This design was run with modified .lib files in place of the original ASAP7 PDK's. Gate delays, capacitances and power were changed (see the excerpt below), so these are not the results of the original ASAP7. The PDK's .lef, .gds and wire RC files are unchanged.

File: config.mk
export PLATFORM = asap7
export DESIGN_NAME = keypad_scan
export DESIGN_NICKNAME = d
export VERILOG_FILES = /design/src/rtl/keypad_scan.sv
export SDC_FILE = /design/constraint.sdc
export NUM_CORES = 1
export LEC_CHECK = 0
export BUFFER_PORTS_ARGS = -buffer_cell BUFx4_ASAP7_75t_R
export CORE_ASPECT_RATIO = 2
export CORE_UTILIZATION = 28
export CORNER = TC
export DETAILED_ROUTE_END_ITERATION = 8
export GPL_ROUTABILITY_DRIVEN = 0
export GPL_TIMING_DRIVEN = 0
export RECOVER_POWER = 50
export SYNTH_ARGS = -nofsm -noshare
export SYNTH_HDL_FRONTEND = slang
export SYNTH_SLANG_ARGS = --single-unit
export TC_NLDM_LIB_FILES = /design/modified/asap7sc7p5t_AO_RVT_TT_nldm_211120.lib /design/modified/asap7sc7p5t_INVBUF_RVT_TT_nldm_220122.lib /design/modified/asap7sc7p5t_OA_RVT_TT_nldm_211120.lib /design/modified/asap7sc7p5t_SIMPLE_RVT_TT_nldm_211120.lib /design/modified/asap7sc7p5t_SEQ_RVT_TT_nldm_220123.lib
export TNS_END_PERCENT = 5
File: constraint.sdc
# times in ps, capacitances in fF
create_clock -name clk -period 570 [get_ports clk]
set_clock_uncertainty 15 [all_clocks]
set_input_delay 0 -clock clk [delete_from_list [all_inputs] [get_ports clk]]
set_output_delay 0 -clock clk [all_outputs]
set_load 1 [all_outputs]
File: src/rtl/keypad_scan.sv
// 4x4 matrix keypad scanner: row-strobed column sampling, whole-frame debounce,
// and single-key press/release event generation for the time-set front panel.
module keypad_scan #(
  parameter int SCAN_DIV       = 50000,
  parameter int DEBOUNCE_SCANS = 5
) (
  input  logic       clk,
  input  logic       rst_n,
  input  logic [3:0] col_in,
  output logic [3:0] row_out,
  output logic [3:0] key_code,
  output logic       key_valid,
  output logic       key_release,
  output logic       key_down
);

  localparam int SLOT_W = $clog2(SCAN_DIV);
  localparam int STAB_W = $clog2(DEBOUNCE_SCANS + 1);
  localparam logic [SLOT_W-1:0] SLOT_LAST = SLOT_W'(SCAN_DIV - 1);
  localparam logic [STAB_W-1:0] STAB_MAX  = STAB_W'(DEBOUNCE_SCANS);

  typedef enum logic [1:0] {ST_IDLE, ST_DOWN, ST_BLOCK} state_t;

  function automatic logic [4:0] popcount(input logic [15:0] f);
    logic [4:0] n;
    n = 5'd0;
    for (int i = 0; i < 16; i++) n = n + {4'd0, f[i]};
    return n;
  endfunction

  function automatic logic [3:0] first_set(input logic [15:0] f);
    logic [3:0] idx;
    idx = 4'd0;
    for (int i = 15; i >= 0; i--) if (f[i]) idx = 4'(i);
    return idx;
  endfunction

  logic [3:0]        col_meta_q, col_s_q;
  logic [SLOT_W-1:0] slot_cnt_q;
  logic [1:0]        row_q;
  logic [15:0]       frame_q;
  logic              frame_done_q;
  logic [15:0]       prev_frame_q, prev_frame_d;
  logic [STAB_W-1:0] stable_cnt_q, stable_cnt_d;
  logic [15:0]       deb_frame_q, deb_frame_d;
  logic              deb_upd_q, deb_upd_d;
  state_t            state_q, state_d;
  logic [3:0]        key_code_q, key_code_d;
  logic              key_valid_q, key_valid_d;
  logic              key_release_q, key_release_d;
  logic              key_down_q, key_down_d;
  logic              slot_last;

  assign slot_last = (slot_cnt_q == SLOT_LAST);

  // Synchronizer idles at all-ones so reset never looks like a press
  always_ff @(posedge clk or negedge rst_n) begin
    if (!rst_n) begin
      col_meta_q <= 4'hF;
      col_s_q    <= 4'hF;
    end else begin
      col_meta_q <= col_in;
      col_s_q    <= col_meta_q;
    end
  end

  always_ff @(posedge clk or negedge rst_n) begin
    if (!rst_n) begin
      slot_cnt_q   <= '0;
      row_q        <= 2'd0;
      frame_q      <= 16'd0;
      frame_done_q <= 1'b0;
    end else begin
      frame_done_q <= slot_last && (row_q == 2'd3);
      if (slot_last) begin
        slot_cnt_q                  <= '0;
        row_q                       <= row_q + 2'd1;
        frame_q[{row_q, 2'b00} +: 4] <= ~col_s_q;
      end else begin
        slot_cnt_q <= slot_cnt_q + 1'b1;
      end
    end
  end

  assign row_out = ~(4'b0001 << row_q);

  // Acceptance looks at the post-update count so a frame can commit on the same frame_done
  always_comb begin
    prev_frame_d = prev_frame_q;
    stable_cnt_d = stable_cnt_q;
    deb_frame_d  = deb_frame_q;
    deb_upd_d    = 1'b0;
    if (frame_done_q) begin
      if (frame_q == prev_frame_q) begin
        if (stable_cnt_q < STAB_MAX) stable_cnt_d = stable_cnt_q + 1'b1;
      end else begin
        prev_frame_d = frame_q;
        stable_cnt_d = STAB_W'(1);
      end
      if ((stable_cnt_d == STAB_MAX) && (prev_frame_d != deb_frame_q)) begin
        deb_frame_d = prev_frame_d;
        deb_upd_d   = 1'b1;
      end
    end
  end

  always_ff @(posedge clk or negedge rst_n) begin
    if (!rst_n) begin
      prev_frame_q <= 16'd0;
      stable_cnt_q <= '0;
      deb_frame_q  <= 16'd0;
      deb_upd_q    <= 1'b0;
    end else begin
      prev_frame_q <= prev_frame_d;
      stable_cnt_q <= stable_cnt_d;
      deb_frame_q  <= deb_frame_d;
      deb_upd_q    <= deb_upd_d;
    end
  end

  always_comb begin
    state_d       = state_q;
    key_code_d    = key_code_q;
    key_valid_d   = 1'b0;
    key_release_d = 1'b0;
    key_down_d    = key_down_q;
    if (deb_upd_q) begin
      case (state_q)
        ST_IDLE: begin
          if (popcount(deb_frame_q) == 5'd1) begin
            state_d     = ST_DOWN;
            key_code_d  = first_set(deb_frame_q);
            key_valid_d = 1'b1;
            key_down_d  = 1'b1;
          end else if (popcount(deb_frame_q) >= 5'd2) begin
            state_d = ST_BLOCK;
          end
        end
        ST_DOWN: begin
          // deb_upd only fires on a change, so the held key is no longer sole
          key_release_d = 1'b1;
          key_down_d    = 1'b0;
          state_d       = (deb_frame_q == 16'd0) ? ST_IDLE : ST_BLOCK;
        end
        ST_BLOCK: begin
          if (deb_frame_q == 16'd0) state_d = ST_IDLE;
        end
        default: state_d = ST_IDLE;
      endcase
    end
  end

  always_ff @(posedge clk or negedge rst_n) begin
    if (!rst_n) begin
      state_q       <= ST_IDLE;
      key_code_q    <= 4'd0;
      key_valid_q   <= 1'b0;
      key_release_q <= 1'b0;
      key_down_q    <= 1'b0;
    end else begin
      state_q       <= state_d;
      key_code_q    <= key_code_d;
      key_valid_q   <= key_valid_d;
      key_release_q <= key_release_d;
      key_down_q    <= key_down_d;
    end
  end

  assign key_code    = key_code_q;
  assign key_valid   = key_valid_q;
  assign key_release = key_release_q;
  assign key_down    = key_down_q;

endmodule

File: asap7_excerpts/config.mk
# From asap7/config.mk (excerpt)
# The design's config.mk overrides what is set with ?=.
export DONT_USE_CELLS          = *x1p*_ASAP7* *xp*_ASAP7*
export DONT_USE_CELLS          += SDF* ICG*
export PLACE_DENSITY ?= 0.60
export MIN_ROUTING_LAYER       ?= M2
export MIN_CLK_ROUTING_LAYER   ?= M4
export MAX_ROUTING_LAYER       ?= M7
File: asap7_excerpts/tech.lef
# From asap7/lef/asap7_tech_1x_201209.lef (excerpt)
LAYER M2
  TYPE ROUTING ;
  DIRECTION HORIZONTAL ;
  WIDTH 0.018 ;
  PITCH 0.045 0.036 ;
END M2
LAYER M3
  TYPE ROUTING ;
  DIRECTION VERTICAL ;
  PITCH 0.036 ;
  WIDTH 0.018 ;
END M3
LAYER M4
  TYPE ROUTING ;
  DIRECTION HORIZONTAL ;
  PITCH 0.048 ;
  WIDTH 0.024 ;
END M4
LAYER M5
  TYPE ROUTING ;
  DIRECTION VERTICAL ;
  PITCH 0.048 ;
  WIDTH 0.024 ;
END M5
LAYER M6
  TYPE ROUTING ;
  DIRECTION HORIZONTAL ;
  PITCH 0.064 ;
  WIDTH 0.032 ;
END M6
LAYER M7
  TYPE ROUTING ;
  DIRECTION VERTICAL ;
  PITCH 0.064 ;
  WIDTH 0.032 ;
  TYPE ROUTING ;
  DIRECTION VERTICAL ;
END M7
# From asap7/lef/asap7sc7p5t_28_R_1x_220121a.lef (excerpt)
SITE asap7sc7p5t
  CLASS CORE ;
  SIZE 0.054 BY 0.270 ;
END asap7sc7p5t
File: asap7_excerpts/setRC.tcl
# From asap7/setRC.tcl (excerpt)
# kohm/um and fF/um, for estimates until the routed wires are extracted.
set_layer_rc -layer M2 -resistance 4.62311E-02 -capacitance 1.84542E-01
set_layer_rc -layer M3 -resistance 3.63251E-02 -capacitance 1.53955E-01
set_layer_rc -layer M4 -resistance 2.03083E-02 -capacitance 1.89434E-01
set_layer_rc -layer M5 -resistance 1.93005E-02 -capacitance 1.71593E-01
set_layer_rc -layer M6 -resistance 1.18619E-02 -capacitance 1.76146E-01
set_layer_rc -layer M7 -resistance 1.25311E-02 -capacitance 1.47030E-01
set_wire_rc -signal -resistance 3.23151E-02 -capacitance 1.73323E-01
set_wire_rc -clock -resistance 5.13971E-02 -capacitance 1.44549E-01
File: asap7_excerpts/modified/cells.lib
/* modified .lib: these are not the original PDK's values */
/* Excerpt of the modified library that the flow read. It holds, for a selection of cell families,
   the type with the most instances after synthesis of the first run. It also covers part of the
   worst setup path after synthesis of the first run. Delay tables are given for some arcs of that
   path, cut to the rows and columns near its slews and loads. Where several tables fit an arc's
   edges, the slowest sets its delay; tables that set no delay on this path are left out. Further
   tables are examples, with their first few index points only. All files have the units and
   conditions of the first. Other cells, attributes and tables are omitted. */
/* /design/modified/asap7sc7p5t_AO_RVT_TT_nldm_211120.lib (modified) */
library (asap7sc7p5t_AO_RVT_TT_nldm_211120) {
  delay_model : table_lookup;
  capacitive_load_unit (1,ff);
  leakage_power_unit : "1pW";
  time_unit : "1ps";
  voltage_unit : "1V";
  nom_voltage : 0.7;
  lu_table_template (delay_template_7x7_x1) {
    variable_1 : input_net_transition;
    variable_2 : total_output_net_capacitance;
  }
  cell (AO21x1_ASAP7_75t_R) {
    area : 0.08748;
    pin (Y) {
      direction : output;
      function : "(A1 * A2) + (B)";
      timing () {
        related_pin : "A2";
        timing_sense : positive_unate;
        timing_type : combinational;
        cell_rise (delay_template_7x7_x1) {
          index_1 ("5, 10");
          index_2 ("0.72, 1.44");
          values ( \
            "10.2503, 12.2641", \
            "11.1808, 13.1905" \
          );
        }
      }
    }
    pin (A1) {
      direction : input;
      capacitance : 0.422579;
    }
    pin (A2) {
      direction : input;
      capacitance : 0.433215;
    }
    pin (B) {
      direction : input;
      capacitance : 0.43376;
    }
  }
  cell (AOI21x1_ASAP7_75t_R) {
    area : 0.11664;
    leakage_power () {
      value : 248.84;
    }
    pin (Y) {
      direction : output;
      function : "(!A1 * !B) + (!A2 * !B)";
    }
    pin (A1) {
      direction : input;
      capacitance : 0.845515;
    }
    pin (A2) {
      direction : input;
      capacitance : 0.7321;
    }
    pin (B) {
      direction : input;
      capacitance : 0.862121;
    }
  }
}
/* /design/modified/asap7sc7p5t_INVBUF_RVT_TT_nldm_220122.lib (modified) */
library (asap7sc7p5t_INVBUF_RVT_TT_nldm_211120) {
  lu_table_template (delay_template_7x7_x1) {
    variable_1 : input_net_transition;
    variable_2 : total_output_net_capacitance;
  }
  cell (BUFx2_ASAP7_75t_R) {
    area : 0.0729;
    leakage_power () {
      value : 319.237;
    }
    pin (Y) {
      direction : output;
      function : "A";
      timing () {
        related_pin : "A";
        timing_sense : positive_unate;
        timing_type : combinational;
        cell_rise (delay_template_7x7_x1) {
          index_1 ("5, 10");
          index_2 ("1.44, 2.88");
          values ( \
            "13.1971, 15.7809", \
            "14.5824, 17.1119" \
          );
        }
      }
    }
    pin (A) {
      direction : input;
      capacitance : 0.357967;
    }
  }
  cell (INVx1_ASAP7_75t_R) {
    area : 0.04374;
    leakage_power () {
      value : 57.8094;
    }
    pin (Y) {
      direction : output;
      function : "!A";
      timing () {
        related_pin : "A";
        timing_sense : negative_unate;
        timing_type : combinational;
        cell_rise (delay_template_7x7_x1) {
          index_1 ("20, 40");
          index_2 ("0.72, 1.44, 2.88");
          values ( \
            "6.95592, 9.16116, 12.6988", \
            "9.41394, 12.4192, 16.9417" \
          );
        }
      }
    }
    pin (A) {
      direction : input;
      capacitance : 0.626127;
    }
  }
}
/* /design/modified/asap7sc7p5t_OA_RVT_TT_nldm_211120.lib (modified) */
library (asap7sc7p5t_OA_RVT_TT_nldm_211120) {
  lu_table_template (delay_template_7x7_x1) {
    variable_1 : input_net_transition;
    variable_2 : total_output_net_capacitance;
  }
  power_lut_template (power_template_7x7_x1) {
    variable_1 : input_transition_time;
    variable_2 : total_output_net_capacitance;
  }
  cell (OA21x2_ASAP7_75t_R) {
    area : 0.10206;
    leakage_power () {
      value : 389.43;
    }
    pin (Y) {
      direction : output;
      function : "(A1 * B) + (A2 * B)";
      timing () {
        related_pin : "A2";
        timing_sense : positive_unate;
        timing_type : combinational;
        cell_rise (delay_template_7x7_x1) {
          index_1 ("10, 20");
          index_2 ("1.44, 2.88");
          values ( \
            "15.5908, 18.1992", \
            "17.8079, 20.4401" \
          );
        }
      }
      internal_power () {
        related_pin : "B";
        when : "(!A1 * A2)";
        rise_power (power_template_7x7_x1) {
          index_1 ("5, 10");
          index_2 ("1.44, 2.88, 5.76");
          values ( \
            "0.142455, 0.149339, 0.156323", \
            "0.139418, 0.146094, 0.153257" \
          );
        }
      }
    }
    pin (A1) {
      direction : input;
      capacitance : 0.499216;
    }
    pin (A2) {
      direction : input;
      capacitance : 0.526402;
    }
    pin (B) {
      direction : input;
      capacitance : 0.515389;
    }
  }
}
/* /design/modified/asap7sc7p5t_SIMPLE_RVT_TT_nldm_211120.lib (modified) */
library (asap7sc7p5t_SIMPLE_RVT_TT_nldm_211120) {
  lu_table_template (delay_template_7x7_x1) {
    variable_1 : input_net_transition;
    variable_2 : total_output_net_capacitance;
  }
  power_lut_template (power_template_7x7_x1) {
    variable_1 : input_transition_time;
    variable_2 : total_output_net_capacitance;
  }
  cell (AND2x2_ASAP7_75t_R) {
    area : 0.08748;
    leakage_power () {
      value : 289.087;
    }
    pin (Y) {
      direction : output;
      function : "(A * B)";
    }
    pin (A) {
      direction : input;
      capacitance : 0.488159;
    }
    pin (B) {
      direction : input;
      capacitance : 0.531585;
    }
  }
  cell (AND3x1_ASAP7_75t_R) {
    area : 0.08748;
    pin (Y) {
      direction : output;
      function : "(A * B * C)";
      timing () {
        related_pin : "C";
        timing_sense : positive_unate;
        timing_type : combinational;
        cell_rise (delay_template_7x7_x1) {
          index_1 ("10, 20, 40");
          index_2 ("0.72, 1.44");
          values ( \
            "19.9132, 22.9819", \
            "21.3494, 24.41", \
            "23.7289, 26.8647" \
          );
        }
      }
    }
    pin (A) {
      direction : input;
      capacitance : 0.595653;
    }
    pin (B) {
      direction : input;
      capacitance : 0.558545;
    }
    pin (C) {
      direction : input;
      capacitance : 0.557813;
    }
  }
  cell (FAx1_ASAP7_75t_R) {
    area : 0.20412;
    leakage_power () {
      value : 471.06;
    }
    pin (CON) {
      direction : output;
      function : "(!A * !B) + (!A * !CI) + (!B * !CI)";
    }
    pin (SN) {
      direction : output;
      function : "(A * B * !CI) + (A * !B * CI) + (!A * B * CI) + (!A * !B * !CI)";
      timing () {
        related_pin : "CI";
        timing_sense : positive_unate;
        timing_type : combinational;
        when : "(!A * B)";
        cell_fall (delay_template_7x7_x1) {
          index_1 ("5, 10, 20");
          index_2 ("0.72, 1.44, 2.88, 5.76");
          values ( \
            "24.9865, 34.3372, 52.7205, 89.3758", \
            "25.8549, 35.2362, 53.7224, 90.3972", \
            "27.8251, 37.1946, 55.9294, 92.5072" \
          );
        }
      }
    }
    pin (A) {
      direction : input;
      capacitance : 1.53465;
    }
    pin (B) {
      direction : input;
      capacitance : 1.67724;
    }
    pin (CI) {
      direction : input;
      capacitance : 1.25535;
    }
  }
  cell (NAND2x1_ASAP7_75t_R) {
    area : 0.08748;
    leakage_power () {
      value : 139.59;
    }
    pin (Y) {
      direction : output;
      function : "(!A) + (!B)";
      timing () {
        related_pin : "A";
        timing_sense : negative_unate;
        timing_type : combinational;
        cell_rise (delay_template_7x7_x1) {
          index_1 ("5, 10");
          index_2 ("0.72, 1.44");
          values ( \
            "6.33003, 8.13819", \
            "7.37642, 9.24394" \
          );
        }
      }
    }
    pin (A) {
      direction : input;
      capacitance : 0.871361;
    }
    pin (B) {
      direction : input;
      capacitance : 0.871491;
    }
  }
  cell (NOR2x1_ASAP7_75t_R) {
    area : 0.08748;
    leakage_power () {
      value : 98.4754;
    }
    pin (Y) {
      direction : output;
      function : "(!A * !B)";
      timing () {
        related_pin : "A";
        timing_sense : negative_unate;
        timing_type : combinational;
        cell_rise (delay_template_7x7_x1) {
          index_1 ("5, 10");
          index_2 ("0.72, 1.44");
          values ( \
            "6.45732, 8.40936", \
            "7.50346, 9.4709" \
          );
        }
      }
    }
    pin (A) {
      direction : input;
      capacitance : 0.75102;
    }
    pin (B) {
      direction : input;
      capacitance : 0.762885;
    }
  }
  cell (OR3x1_ASAP7_75t_R) {
    area : 0.08748;
    leakage_power () {
      value : 126.447;
    }
    pin (Y) {
      direction : output;
      function : "(A) + (B) + (C)";
      timing () {
        related_pin : "A";
        timing_sense : positive_unate;
        timing_type : combinational;
        cell_rise (delay_template_7x7_x1) {
          index_1 ("5, 10");
          index_2 ("0.72, 1.44");
          values ( \
            "7.71673, 9.4917", \
            "8.68863, 10.4602" \
          );
        }
      }
    }
    pin (A) {
      direction : input;
      capacitance : 0.496868;
    }
    pin (B) {
      direction : input;
      capacitance : 0.464572;
    }
    pin (C) {
      direction : input;
      capacitance : 0.464812;
    }
  }
  cell (TIEHIx1_ASAP7_75t_R) {
    area : 0.04374;
    leakage_power () {
      value : 1.75367;
    }
    pin (H) {
      direction : output;
      function : "1";
    }
  }
  cell (XNOR2x2_ASAP7_75t_R) {
    area : 0.16038;
    leakage_power () {
      value : 319.325;
    }
    pin (Y) {
      direction : output;
      function : "(A * B) + (!A * !B)";
      timing () {
        related_pin : "A";
        timing_sense : negative_unate;
        timing_type : combinational;
        when : "!B";
        cell_fall (delay_template_7x7_x1) {
          index_1 ("40, 80");
          index_2 ("1.44, 2.88");
          values ( \
            "33.2642, 36.052", \
            "38.2884, 41.0656" \
          );
        }
      }
      internal_power () {
        related_pin : "B";
        when : "!A";
        rise_power (power_template_7x7_x1) {
          index_1 ("5, 10");
          index_2 ("1.44, 2.88");
          values ( \
            "0.318299, 0.323394", \
            "0.315726, 0.320609" \
          );
        }
      }
    }
    pin (A) {
      direction : input;
      capacitance : 0.972655;
    }
    pin (B) {
      direction : input;
      capacitance : 0.940348;
    }
  }
}
/* /design/modified/asap7sc7p5t_SEQ_RVT_TT_nldm_220123.lib (modified) */
library (asap7sc7p5t_SEQ_RVT_TT_nldm_220123) {
  lu_table_template (delay_template_7x7) {
    variable_1 : input_net_transition;
    variable_2 : total_output_net_capacitance;
  }
  power_lut_template (passive_power_template_7x1) {
    variable_1 : input_transition_time;
  }
  cell (DFFASRHQNx1_ASAP7_75t_R) {
    area : 0.37908;
    leakage_power () {
      value : 378.007;
    }
    pin (QN) {
      direction : output;
      function : "IQN";
      timing () {
        related_pin : "CLK";
        timing_sense : non_unate;
        timing_type : rising_edge;
        cell_fall (delay_template_7x7) {
          index_1 ("5, 10");
          index_2 ("2.88, 5.76");
          values ( \
            "63.8553, 76.613", \
            "65.4981, 78.2558" \
          );
        }
      }
    }
    pin (CLK) {
      direction : input;
      capacitance : 0.324029;
      internal_power () {
        when : "(!D * !RESETN * !SETN * !QN)";
        rise_power (passive_power_template_7x1) {
          index_1 ("5, 10");
          values ( \
            "0.19759, 0.19544" \
          );
        }
      }
    }
    pin (D) {
      direction : input;
      capacitance : 0.393175;
    }
    pin (RESETN) {
      direction : input;
      capacitance : 0.517853;
    }
    pin (SETN) {
      direction : input;
      capacitance : 0.755615;
    }
    ff (IQN,IQNN) {
      clear : "!SETN";
      clocked_on : "CLK";
      next_state : "!D";
      preset : "!RESETN";
    }
  }
}
(results with the modified .lib)
# The excerpt's cells in the synthesized netlist of the first run
# cell n area_um2
set synth_cell_usage {}
lappend synth_cell_usage {DFFASRHQNx1 88 33.359}
lappend synth_cell_usage {INVx1 49 2.143}
lappend synth_cell_usage {BUFx2 38 2.770}
lappend synth_cell_usage {NAND2x1 36 3.149}
lappend synth_cell_usage {OA21x2 33 3.368}
lappend synth_cell_usage {AND2x2 28 2.449}
lappend synth_cell_usage {XNOR2x2 22 3.528}
lappend synth_cell_usage {AOI21x1 22 2.566}
lappend synth_cell_usage {AND3x1 11 0.962}
lappend synth_cell_usage {OR3x1 11 0.962}
lappend synth_cell_usage {NOR2x1 10 0.875}
lappend synth_cell_usage {FAx1 9 1.837}
lappend synth_cell_usage {AO21x1 9 0.787}
lappend synth_cell_usage {TIEHIx1 1 0.044}
lappend synth_cell_usage {{types not in the excerpt (20)} 79 10.760}
lappend synth_cell_usage {total 446 69.561}

# Cell delays on the worst setup path before layout of the first run
# OpenSTA, ideal clock, no wires.
dict set report synth_launch {
  path_type {register -> register}
  launch_clk_at_ps 0.0
}
# cell arc edges in_slew_ps output_load_fF arc_delay_ps out_arrival_ps
set synth_path_arcs {}
lappend synth_path_arcs {DFFASRHQNx1 {CLK to QN} {rise to fall} 0.0 3.19 63.6 63.6}
lappend synth_path_arcs {INVx1 {A to Y} {fall to rise} 38.1 2.17 14.4 78.0}
lappend synth_path_arcs {FAx1 {B to SN} {rise to fall} 17.0 1.68 39.8 117.8}
lappend synth_path_arcs {FAx1 {B to CON} {fall to rise} 28.6 2.40 28.2 146.0}
lappend synth_path_arcs {XNOR2x2 {A to Y} {rise to fall} 43.5 1.26 33.3 179.3}
lappend synth_path_arcs {FAx1 {CI to SN} {fall to fall} 8.9 1.68 38.1 217.4}
lappend synth_path_arcs {FAx1 {B to CON} {fall to rise} 30.9 1.03 21.1 238.5}
lappend synth_path_arcs {AND4x1 {D to Y} {rise to rise} 28.1 0.57 26.5 265.0}
lappend synth_path_arcs {AND4x1 {D to Y} {rise to rise} 11.5 0.53 24.3 289.3}
lappend synth_path_arcs {OA21x2 {A2 to Y} {rise to rise} 11.2 1.56 16.1 305.3}
lappend synth_path_arcs {AND4x1 {D to Y} {rise to rise} 9.1 0.42 23.5 328.8}
lappend synth_path_arcs {BUFx3 {A to Y} {rise to rise} 10.2 6.52 19.1 347.9}
lappend synth_path_arcs {AND3x1 {C to Y} {rise to rise} 17.8 0.43 19.8 367.7}
lappend synth_path_arcs {AO21x1 {A2 to Y} {rise to rise} 9.1 0.36 10.0 377.7}
lappend synth_path_arcs {BUFx2 {A to Y} {rise to rise} 4.8 0.39 11.3 389.0}
dict set report synth_capture {
  arrival_ps 389.0
  required_time_ps 537.7
  setup_slack_ps 148.7
}

(results with the modified .lib)
==> summary.txt, run 1 <==
Global routing
  – Number of global-route vias before repair: 3739
  – Global-route wire length before repair: 1880 µm
  – Global route overflow: 0
  – Largest net degree at the start of global routing: 84
  – GRT Util Overall: 0.0457

Worst setup path
  – Path type of the worst setup path: flip-flop to flip-flop
  – Critical-path cell list: INVx1 -> FAx1 -> FAx1 -> XNOR2x2 -> FAx1 -> FAx1 -> AND4x1 -> AND4x1 -> OA21x2 -> AND4x1 -> BUFx3 -> AND3x1 -> AO21x1 -> BUFx2
  – Slowest-stage cell, CP: DFFASRHQNx1
  – Crit path max fanout: 10
  – CP most frequent cell: FAx1
  – Critical Path RT: 577 ps
  – CP endpoint kind: flip-flop
  – Max incr delay on CP: 70 ps
  – CP startpoint kind: flip-flop
  – CP arrival: 458 ps

Power and ir drop
  – Worst vdd ir: 2030 µV
  – P_int: 0.130 mW
  – Comb power frac: 0.047
  – Cell Pwr Density: 2240 nW/µm²
  – Switching pwr: 0.0583 mW
  – Clk pwr share: 0.535
  – LEAKAGE: 130 nW
  – Seq pwr share: 0.419
  – Sw Ratio: 0.309

Route
  – DRT iter0 DRCs: 96
  – First-pass DRT Iterations: 4
  – Post-DR wirelength/cell: 1.49 µm
  – Vias: 4078
  – Routed WL: 1130 µm
  – Vias/cell: 5.39
  – Drc violations: 0
  – Post-route ant nets: 0

Clocking
  – Clk sinks: 88
  – Clk slew on worst S/H paths: 12 ps
  – Post-CTS setup-driven buffer insertion count: 0
  – Clock Root Buffer: BUFx8
  – Clock latency at the later pin of the worst-skew pair: 39 ps
  – Cts bufs inserted: 9
  – Cts repair resizes: 0
  – Clk buf depth: 2
  – CTS H-tree depth: 3
  – CTS tree: built

STA
  – Setup violations, final: 0
  – Fin. Hold Viols: 0
  – Post-route setup slack: 119 ps
  – Worst-margin pin slew: 244 ps
  – Final period utilization: 0.791
  – RSZ-0062 raised after global routing: false
  – Max Slew Vio Count: 0
  – Fin crit period: 451 ps
  – Max Clk Rate: 2.22 GHz
  – Normalized max-slew margin: 0.238
  – Final setup TNS: 0 ps

Cells and area
  – Design area: 84.0 µm²
  – Nets: 602
  – # diodes: 0
  – Share of cells above drive strength 1: 0.372
  – Synth-to-Final Area Change: 20.7%
  – Most frequent cells in the layout: DFFASRHQNx1, TIEHIx1, BUFx2, INVx1, NAND2x1

Die
  – Vert. Die Dim: 24.3 µm
  – Die Span X: 13.1 µm
  – Core box area: 245 µm²
  – Die area: 319 µm²
  – IO Pins: 17
  – Starting Density: 0.284
  – FP Rows: 82

Yosys
  – Synthesis Warnings: 1
  – Adder-Cell Fraction of Synth Area: 0.0264
  – FF+latch count, synth: 88
  – Synthesized area: 69.6 µm²
  – Mapped Cells: 446
  – Cell variety after synth: 34
  – Area contributors post-synth: DFFASRHQNx1, XNOR2x2, OA21x2
  – Simple-gate area share of the yosys netlist: 0.175
  – Avg Inst Size Synth: 0.156 µm²
  – Register area share after synthesis: 0.480
  – Xor and xnor area share after synthesis: 0.105
  – Post-synthesis compound-gate area fraction: 0.123
  – Top cell type's share of synthesized area: 0.480
  – Top cell type by total area after synthesis: DFFASRHQNx1
  – Largest family of logic cells by synthesized area: simple AND/OR/NAND/NOR gates

Run
  – Max-cap check violation count: 0

Placed design
  – Buffers on Ports: 16
  – Placed Area: 79.8 µm²
  – Dpl hpwl: 812 µm
  – DP Worst Slack: 119 ps

Hold path
  – Hold/Removal Path Class: input port to asynchronous set/reset pin

Run status
  – Outcome: complete, no violations
-- routing by layer --
metal / wire length [µm] / vias to the layer above / track usage
M7: 0 / - / 0
M6: 0 / 0 / 0
M5: 24 / 0 / 0.0153
M4: 60 / 16 / 0.0121
M3: 590 / 128 / 0.0933
M2: 453 / 2354 / 0.102
M1: - / 1580 / -
-- timing repair --
item,4_1_cts,5_1_grt
endpoints found under the hold margin,92,0
setup endpoints to repair,0,0
hold buffers,27,0
-- through the flow --
stage | total power [mW] | hold slack [ps] | utilization | std cells
detailed placement | 0.0869 | -7.43 | 0.326 | 713
CTS | 0.190 | 10.2 | 0.343 | 756
finish | 0.188 | 11.1 | 0.343 | 756
floorplan | 0.0832 | -40.3 | - | 533
global placement | 0.0869 | -7.48 | 0.326 | 713
global route | 0.197 | 9.50 | 0.343 | 756
-- cell type report --
type | count | area, µm²
Fill cell | 1134 | 161
Sequential cell | 88 | 33.4
Multi-Input combinational cell | 262 | 29.8
Tap cell | 164 | 4.78
Buffer | 46 | 4.20
Tie cell | 88 | 3.85
Timing Repair Buffer | 43 | 3.60
Inverter | 49 | 2.14
Clock buffer | 11 | 1.85
Clock inverter | 5 | 0.350
-- power groups by stage --
stage	Sequential [mW]	Combinational [mW]	Clock (mW)
floorplan	0.0803	0.00297	0
global placement	0.0804	0.00644	0
detailed placement	0.0804	0.00646	0
CTS	0.0789	0.00876	0.103
global route	0.0789	0.00983	0.109
finish	0.0789	0.00883	0.101
-- path summary, 6_finish.rpt --
kind                                startpoint            end  slack [ps]  cells after the start
worst max register to register  deb_frame_q[1]    key_code[1]         119                     14
worst min register to register   col_meta_q[3]     col_s_q[3]          26                      1
min in group clk                     col_in[1]  col_meta_q[1]          12                      6
worst max-delay path            deb_frame_q[1]    key_code[1]         119                     14
worst min-delay path                     rst_n     col_s_q[3]          11                      7
max in group asynchronous                rst_n     col_s_q[1]         400                      7
-- logic make-up (layout without fill, tap and decap cells) --
family / count (synthesis) / after routing
compound gates: 78 / 78
other cells: 1 / 88
xor+xnor: 45 / 45
fa+ha+maj: 9 / 9
flops: 88 / 88
simple gates: 130 / 130
buf+inv: 95 / 154
-- sequential cells by signal, summed over array words and instances, names as in the netlist, 2 cells and up --
signal,cells
deb_frame_q,16
frame_q,16
prev_frame_q,16
slot_cnt_q,16
col_meta_q,4
col_s_q,4
key_code,4
stable_cnt_q,3
row_q,2
state_q,2
-- Yosys cell counts --
cell / n
DFFASRHQNx1: 88
INVx1: 49
BUFx2: 38
NAND2x1: 36
OA21x2: 33
AND2x2: 28
AOI21x1: 22
XNOR2x2: 22
XOR2x2: 19
AND3x1: 11
OR3x1: 11
AND4x1: 10
NOR2x1: 10
OR4x1: 10
AO21x1: 9
FAx1: 9
OR2x2: 7
OAI21x1: 6
XNOR2x1: 4
BUFx12f: 3
BUFx6f: 3
OA211x2: 3
OR5x1: 3
AOI22x1: 2
AND3x2: 1
AND3x4: 1
AND5x2: 1
AO22x1: 1
AOI221x1: 1
BUFx3: 1
BUFx4f: 1
NAND3x1: 1
OAI22x1: 1
TIEHIx1: 1
-- worst max-delay path: cells and delay by family (launching register included) --
family | cells | cell delay, ps
AND/OR/NAND/NOR | 4 | 97
XOR/XNOR | 1 | 34
buffers and inverters | 3 | 47
flip-flops | 1 | 70
AO/OA/AOI/OAI | 2 | 27
adder cells (fa/ha/maj) | 4 | 141
Power figures use the tool's default switching activity.
==> run 2: changes to the inputs <==
--- a/config.mk
+++ b/config.mk
@@ -5,6 +5,7 @@
 export SDC_FILE = /design/constraint.sdc
 export NUM_CORES = 1
 export LEC_CHECK = 0
+export ABC_AREA = 1
 export BUFFER_PORTS_ARGS = -buffer_cell BUFx4_ASAP7_75t_R
 export CORE_ASPECT_RATIO = 2
 export CORE_UTILIZATION = 28
==> constraint.sdc (replaced) <==
# times in ps, capacitances in fF
create_clock -name clk -period 435 [get_ports clk]
set_clock_uncertainty 15 [all_clocks]
set_input_delay 0 -clock clk [delete_from_list [all_inputs] [get_ports clk]]
set_output_delay 0 -clock clk [all_outputs]
set_load 1 [all_outputs]
(results with the modified .lib)
==> run 2 against run 1 <==
Non-clock buffer count unchanged. Global-route usage increased by 0.58 points. Die area up 15%. Combinational power is 40% higher. Sequential share of layout area down 5.2 points. Hold slack got worse by 8.2 ps. Setup slack worse by 93 ps. Clock power up 43%. Total power increased by 37%. Area after synthesis is 17% higher. Synthesized cell count up 25%. Cell area grew 15%. Critical endpoint is now key_code[3].
==> summary.txt, run 2 <==
Power and ir drop
  – Worst vdd ir: 1170 µV
  – LEAKAGE: 135 nW
  – Cell Pwr Density: 2680 nW/µm²

STA
  – Fin. Hold Viols: 0
  – Fin crit period: 408 ps
  – Normalized max-slew margin: 0.286
  – Post-route setup slack: 26.5 ps
  – Worst-margin pin slew: 228 ps
  – Max Slew Vio Count: 0
  – Setup violations, final: 0
  – RSZ-0062 raised after global routing: false
  – Max Clk Rate: 2.45 GHz
  – Final period utilization: 0.939
  – Final setup TNS: 0 ps

Die
  – Die Span X: 14.1 µm
  – IO Pins: 17
  – Die area: 368 µm²
  – Core box area: 289 µm²
  – Vert. Die Dim: 26.1 µm
  – FP Rows: 89
  – Starting Density: 0.282

Clocking
  – CTS tree: built
  – Clock latency at the later pin of the worst-skew pair: 40 ps
  – CTS H-tree depth: 3
  – Clk slew on worst S/H paths: 12 ps
  – Clk buf depth: 2
  – Clock Root Buffer: BUFx8
  – Clk sinks: 88
  – Cts bufs inserted: 9
  – Post-CTS setup-driven buffer insertion count: 0

Cells and area
  – Most common cell after layout, fill and taps aside: INVx1
  – Share of cells above drive strength 1: 0.240
  – Synth-to-Final Area Change: 18.3%
  – # diodes: 0
  – Nets: 711
  – Most frequent cells in the layout: INVx1, DFFASRHQNx1, TIEHIx1, NAND2x1, BUFx2

Yosys
  – Synthesis Warnings: 1
  – Synth top cells by count: INVx1, DFFASRHQNx1, NAND2x1
  – Top FF cell, synth: DFFASRHQNx1
  – Top cell type's share of synthesized area: 0.409
  – Top cell type by total area after synthesis: DFFASRHQNx1
  – Synthesized area: 81.6 µm²
  – Mapped Cells: 556
  – Cell variety after synth: 39
  – FFs w/ async S/R, synth: 1.00
  – FF+latch count, synth: 88
  – Area contributors post-synth: DFFASRHQNx1, NAND2x1, NOR2x1
  – Avg Inst Size Synth: 0.147 µm²
  – Register area share after synthesis: 0.409
  – Most common cell in the synthesized netlist: INVx1

Route
  – Post-DR wirelength/cell: 1.61 µm
  – First-pass DRT Iterations: 2
  – Routed WL: 1420 µm
  – Vias: 4587
  – DRT iter0 DRCs: 106
  – Post-route ant nets: 0
  – Drc violations: 0
  – Vias/cell: 5.22

Worst setup path
  – FF-to-FF path depth: 14
  – Worst reg2reg path startpoint: deb_frame_q[0]
  – Critical-path cell list: INVx1 -> FAx1 -> FAx1 -> XNOR2x2 -> FAx1 -> FAx1 -> INVx1 -> AND4x1 -> NAND2x1 -> AOI21x1 -> NAND2x1 -> NOR2x2 -> AO21x1 -> BUFx2
  – CP endpoint kind: flip-flop
  – Path type of the worst setup path: flip-flop to flip-flop
  – R2R Path End: key_code[3]
  – Critical Path RT: 443 ps
  – Slowest-stage cell, CP: DFFASRHQNx1
  – Max incr delay on CP: 70 ps
  – CP arrival: 417 ps
  – Crit path max fanout: 8
  – R2r setup slk: 27 ps
  – CP most frequent cell: FAx1
  – CP startpoint kind: flip-flop

Placed design
  – Buffers on Ports: 16
  – Dpl hpwl: 1110 µm
  – DP Worst Slack: 29.2 ps

Run status
  – Outcome: complete, no violations

Global routing
  – Largest net degree at the start of global routing: 81
  – GRT Util Overall: 0.0515
  – Number of global-route vias before repair: 4754
  – Global-route wire length before repair: 2320 µm
  – Global route overflow: 0

Hold path
  – Hold/Removal Path Class: input port to asynchronous set/reset pin

Run
  – Max-cap check violation count: 0
run 2: changes by cell type after synthesis, moves of 12 or more:
cell,previous run,this run
INVx1,49,92
NOR2x1,10,51
OA21x2,33,2
AND2x2,28,0
NAND2x1,36,63
AO21x1,9,31
OAI21x1,6,24
NAND2x2,0,13
XNOR2x2,22,9
NAND3x2,0,12
run 2: logic make-up (layout without fill, tap and decap cells):
kind of cell	Yosys count	in the layout	synth area share
AO/OA/AOI/OAI	75	75	0.0967
other	1	88	0.000536
flip-flops	88	88	0.409
XOR/XNOR	43	43	0.0877
adder cells (fa/ha/maj)	9	9	0.0225
AND/OR/NAND/NOR	197	197	0.274
buffers and inverters	143	201	0.110
run 2: stage by stage:
stage	util	total power, mW	std cells	area [µm²]	hold WS [ps]
2_1_floorplan	-	0.109	643	85.4	-40.3
3_3_place_gp	0.319	0.114	837	92.2	-7.46
6_report	0.334	0.259	879	96.5	2.99
5_1_grt	0.334	0.273	879	96.5	2.41
3_5_place_dp	0.319	0.114	837	92.2	-7.42
4_1_cts	0.334	0.264	879	96.5	2.11
run 2: repair_timing:
action,in CTS,in global routing
resized for setup,0,0
hold endpoints to repair,92,0
hold buffers,26,0
setup endpoints to repair,0,0
run 2: worst max path at each step:
stage / startpoint / endpoint / slack (ps) / cells after the start
global placement: deb_frame_q[0] / key_code[3] / 30 / 14
detailed placement: deb_frame_q[0] / key_code[3] / 29 / 14
CTS: deb_frame_q[0] / key_code[3] / 27 / 14
global route: deb_frame_q[0] / key_down / 10 / 14
floorplan: deb_frame_q[0] / key_code[3] / 64 / 14
finish: deb_frame_q[0] / key_code[3] / 27 / 14
run 2: area by class of cell:
class | count | area (µm²)
fill | 1398 | 193
multi-input combinational | 324 | 39.2
sequential | 88 | 33.4
tap | 178 | 5.19
buffer | 47 | 4.62
inverter | 96 | 4.33
tie | 88 | 3.85
timing repair buffer | 42 | 3.53
clock buffer | 10 | 2.01
clock inverter | 6 | 0.379
run 2: where the power goes:
group | internal (mW) | total, mW | switching (mW)
logic | 0.00314 | 0.0124 | 0.00911
clock network | 0.0734 | 0.144 | 0.0702
registers | 0.102 | 0.103 | 0.000448
run 2: routing by layer:
metal	up-vias	track usage	wire, µm
M1	1815	-	-
M2	2666	0.0790	405
M3	88	0.136	934
M4	18	0.0107	44
M5	0	0.0178	31
M6	0	0	0
M7	-	0	0
run 2: critical path: cells and delay by family (launching register included):
kind	cells	cell delay, ps
compound gates	2	20
fa+ha+maj	4	156
buf+inv	3	38
flops	1	70
xor+xnor	1	33
simple gates	4	58
==> run 3: changes to the inputs <==
--- a/config.mk
+++ b/config.mk
@@ -10,6 +10,7 @@
 export CORE_ASPECT_RATIO = 2
 export CORE_UTILIZATION = 28
 export CORNER = TC
+export CTS_BUF_LIST = BUFx8_ASAP7_75t_R
 export DETAILED_ROUTE_END_ITERATION = 8
 export GPL_ROUTABILITY_DRIVEN = 0
 export GPL_TIMING_DRIVEN = 0
(results with the modified .lib)
==> run 3 against run 2 <==
First-iteration DRC count shrank 0.94%. Via count down 0.48%. Count of clock-buffer cells in the layout decreased by 1. Cell area shrank 0.38%. Clock power decreased by 12%. Setup slack better by 0.31 ps.
==> summary.txt, run 3 (same netlist as run 2, synthesis figures left out) <==
Run status
  – Outcome: complete, no violations

Global routing
  – Largest net degree at the start of global routing: 81
  – Global route overflow: 0
  – Global-route wire length before repair: 2320 µm
  – Number of global-route vias before repair: 4753
  – GRT Util Overall: 0.0516

Power and ir drop
  – Cell Pwr Density: 2520 nW/µm²
  – Comb power frac: 0.051
  – P_int: 0.162 mW
  – LEAKAGE: 133 nW
  – Seq pwr share: 0.425
  – Clk pwr share: 0.524
  – Switching pwr: 0.0801 mW
  – Worst vdd ir: 1050 µV
  – Sw Ratio: 0.331

Hold path
  – Hold/Removal Path Class: input port to asynchronous set/reset pin

Worst setup path
  – Buf/Inv on CP: 3
  – CP arrival: 416 ps
  – CP endpoint kind: flip-flop
  – Worst reg2reg path startpoint: deb_frame_q[0]
  – R2R Path End: key_code[3]
  – Critical Path RT: 443 ps
  – CP startpoint kind: flip-flop
  – CP Capture Point: key_code[3]
  – Crit path max fanout: 8
  – Instance count on the critical path: 14
  – Max incr delay on CP: 69 ps
  – CP top delay family: adder cells
  – Slowest-stage cell, CP: DFFASRHQNx1
  – Critical-path cell list: INVx1 -> FAx1 -> FAx1 -> XNOR2x2 -> FAx1 -> FAx1 -> INVx1 -> AND4x1 -> NAND2x1 -> AOI21x1 -> NAND2x1 -> NOR2x2 -> AO21x1 -> BUFx2
  – R2r setup slk: 27 ps
  – CP most frequent cell: FAx1
  – Path type of the worst setup path: flip-flop to flip-flop
  – Setup crit start: deb_frame_q[0]
  – FF-to-FF path depth: 14

Die
  – IO Pins: 17
  – Die area: 368 µm²
  – FP Rows: 89
  – Die Span X: 14.1 µm
  – Core box area: 289 µm²
  – Vert. Die Dim: 26.1 µm
  – Starting Density: 0.282

Route
  – Drc violations: 0
  – DRT iter0 DRCs: 105
  – Routed WL: 1410 µm
  – Vias/cell: 5.19
  – Vias: 4565
  – Post-DR wirelength/cell: 1.61 µm
  – First-pass DRT Iterations: 3
  – Post-route ant nets: 0

Cells and area
  – Fill cells: 1399
  – Nets: 711
  – Most frequent cells in the layout: INVx1, DFFASRHQNx1, TIEHIx1, NAND2x1, BUFx2
  – Layout Cells excl Fill: 879
  – # diodes: 0
  – Most common cell after layout, fill and taps aside: INVx1
  – Share of cells above drive strength 1: 0.240
  – Synth-to-Final Area Change: 17.8%

STA
  – Normalized max-slew margin: 0.288
  – Worst-margin pin slew: 228 ps
  – Max Clk Rate: 2.45 GHz
  – Setup violations, final: 0
  – RSZ-0062 raised after global routing: false
  – Final period utilization: 0.938
  – Final setup TNS: 0 ps
  – Fin crit period: 408 ps
  – Fin. Hold Viols: 0
  – Max Slew Vio Count: 0

Clocking
  – Clock Root Buffer: BUFx8
  – Cts repair resizes: 0
  – Clk slew on worst S/H paths: 12 ps
  – Post-CTS setup-driven buffer insertion count: 0
  – Clock latency at the later pin of the worst-skew pair: 40 ps
  – Clk sinks: 88
  – Cts bufs inserted: 9
  – CTS H-tree depth: 3
  – CTS tree: built
  – Clk buf depth: 2

Placed design
  – Placed Cells: 837
  – Buffers on Ports: 16
  – Dpl hpwl: 1110 µm

Run
  – Max-cap check violation count: 0
-- run 3: cell count changes in the layout (fill, tap and decap cells not counted) --
cell	delta
BUFx24	-1
INVx3	+1
-- run 3: routing by layer --
metal	up-vias	wire length, µm	track usage
M4	18	43	0.0107
M3	84	931	0.136
M5	0	31	0.0178
M6	0	0	0
M1	1815	-	-
M7	-	0	0
M2	2648	406	0.0791
-- run 3: worst min path at each step --
stage	from	endpoint	slack [ps]
floorplan	rst_n	col_meta_q[0]	-40
global placement	col_in[2]	col_meta_q[2]	-7
detailed placement	col_in[2]	col_meta_q[2]	-7
CTS	rst_n	col_s_q[1]	2
global route	rst_n	col_meta_q[3]	2
finish	rst_n	col_meta_q[3]	3
-- run 3: tightest hold or removal path, stage by stage --
cell and delay (ps):
BUFx2 10, BUFx2 11, BUFx2 11, BUFx2 11, BUFx4 16, BUFx2 20
-- run 3: what timing repair did --
item	in CTS	in global routing
setup endpoints to repair	0	0
hold endpoints to repair	92	0
hold buffers	26	0
-- run 3: area by class of cell --
| type | instances | area (µm²) | area share |
|---|---|---|---|
| tie cells | 88 | 3.85 | 0.0400 |
| plain buffers | 47 | 4.62 | 0.0481 |
| flip-flops and latches | 88 | 33.4 | 0.347 |
| clock inverters | 7 | 0.452 | 0.00470 |
| repair buffers | 42 | 3.53 | 0.0367 |
| multi-input cells | 324 | 39.2 | 0.408 |
| well taps | 178 | 5.19 | 0.0540 |
| inverters | 96 | 4.33 | 0.0450 |
| clock buffers | 9 | 1.57 | 0.0164 |
-- run 3: through the flow --
step | hold slack, ps | util | setup WS (ps) | total power [mW] | instance area (µm²)
CTS | 2.11 | 0.332 | 26.5 | 0.247 | 96.1
detailed placement | -7.42 | 0.319 | 29.2 | 0.114 | 92.2
finish | 3.00 | 0.332 | 26.8 | 0.242 | 96.1
global placement | -7.46 | 0.319 | 30.3 | 0.114 | 92.2
global route | 2.41 | 0.332 | 9.67 | 0.256 | 96.1
floorplan | -40.3 | - | 63.9 | 0.109 | 85.4
-- run 3: power groups by stage --
stage	clock, mW	sequential (mW)	combinational (mW)
after floorplan	0	0.105	0.00423
after global placement	0	0.105	0.00933
after detailed placement	0	0.105	0.00939
after CTS	0.132	0.103	0.0123
after global routing	0.140	0.103	0.0137
final	0.127	0.103	0.0124
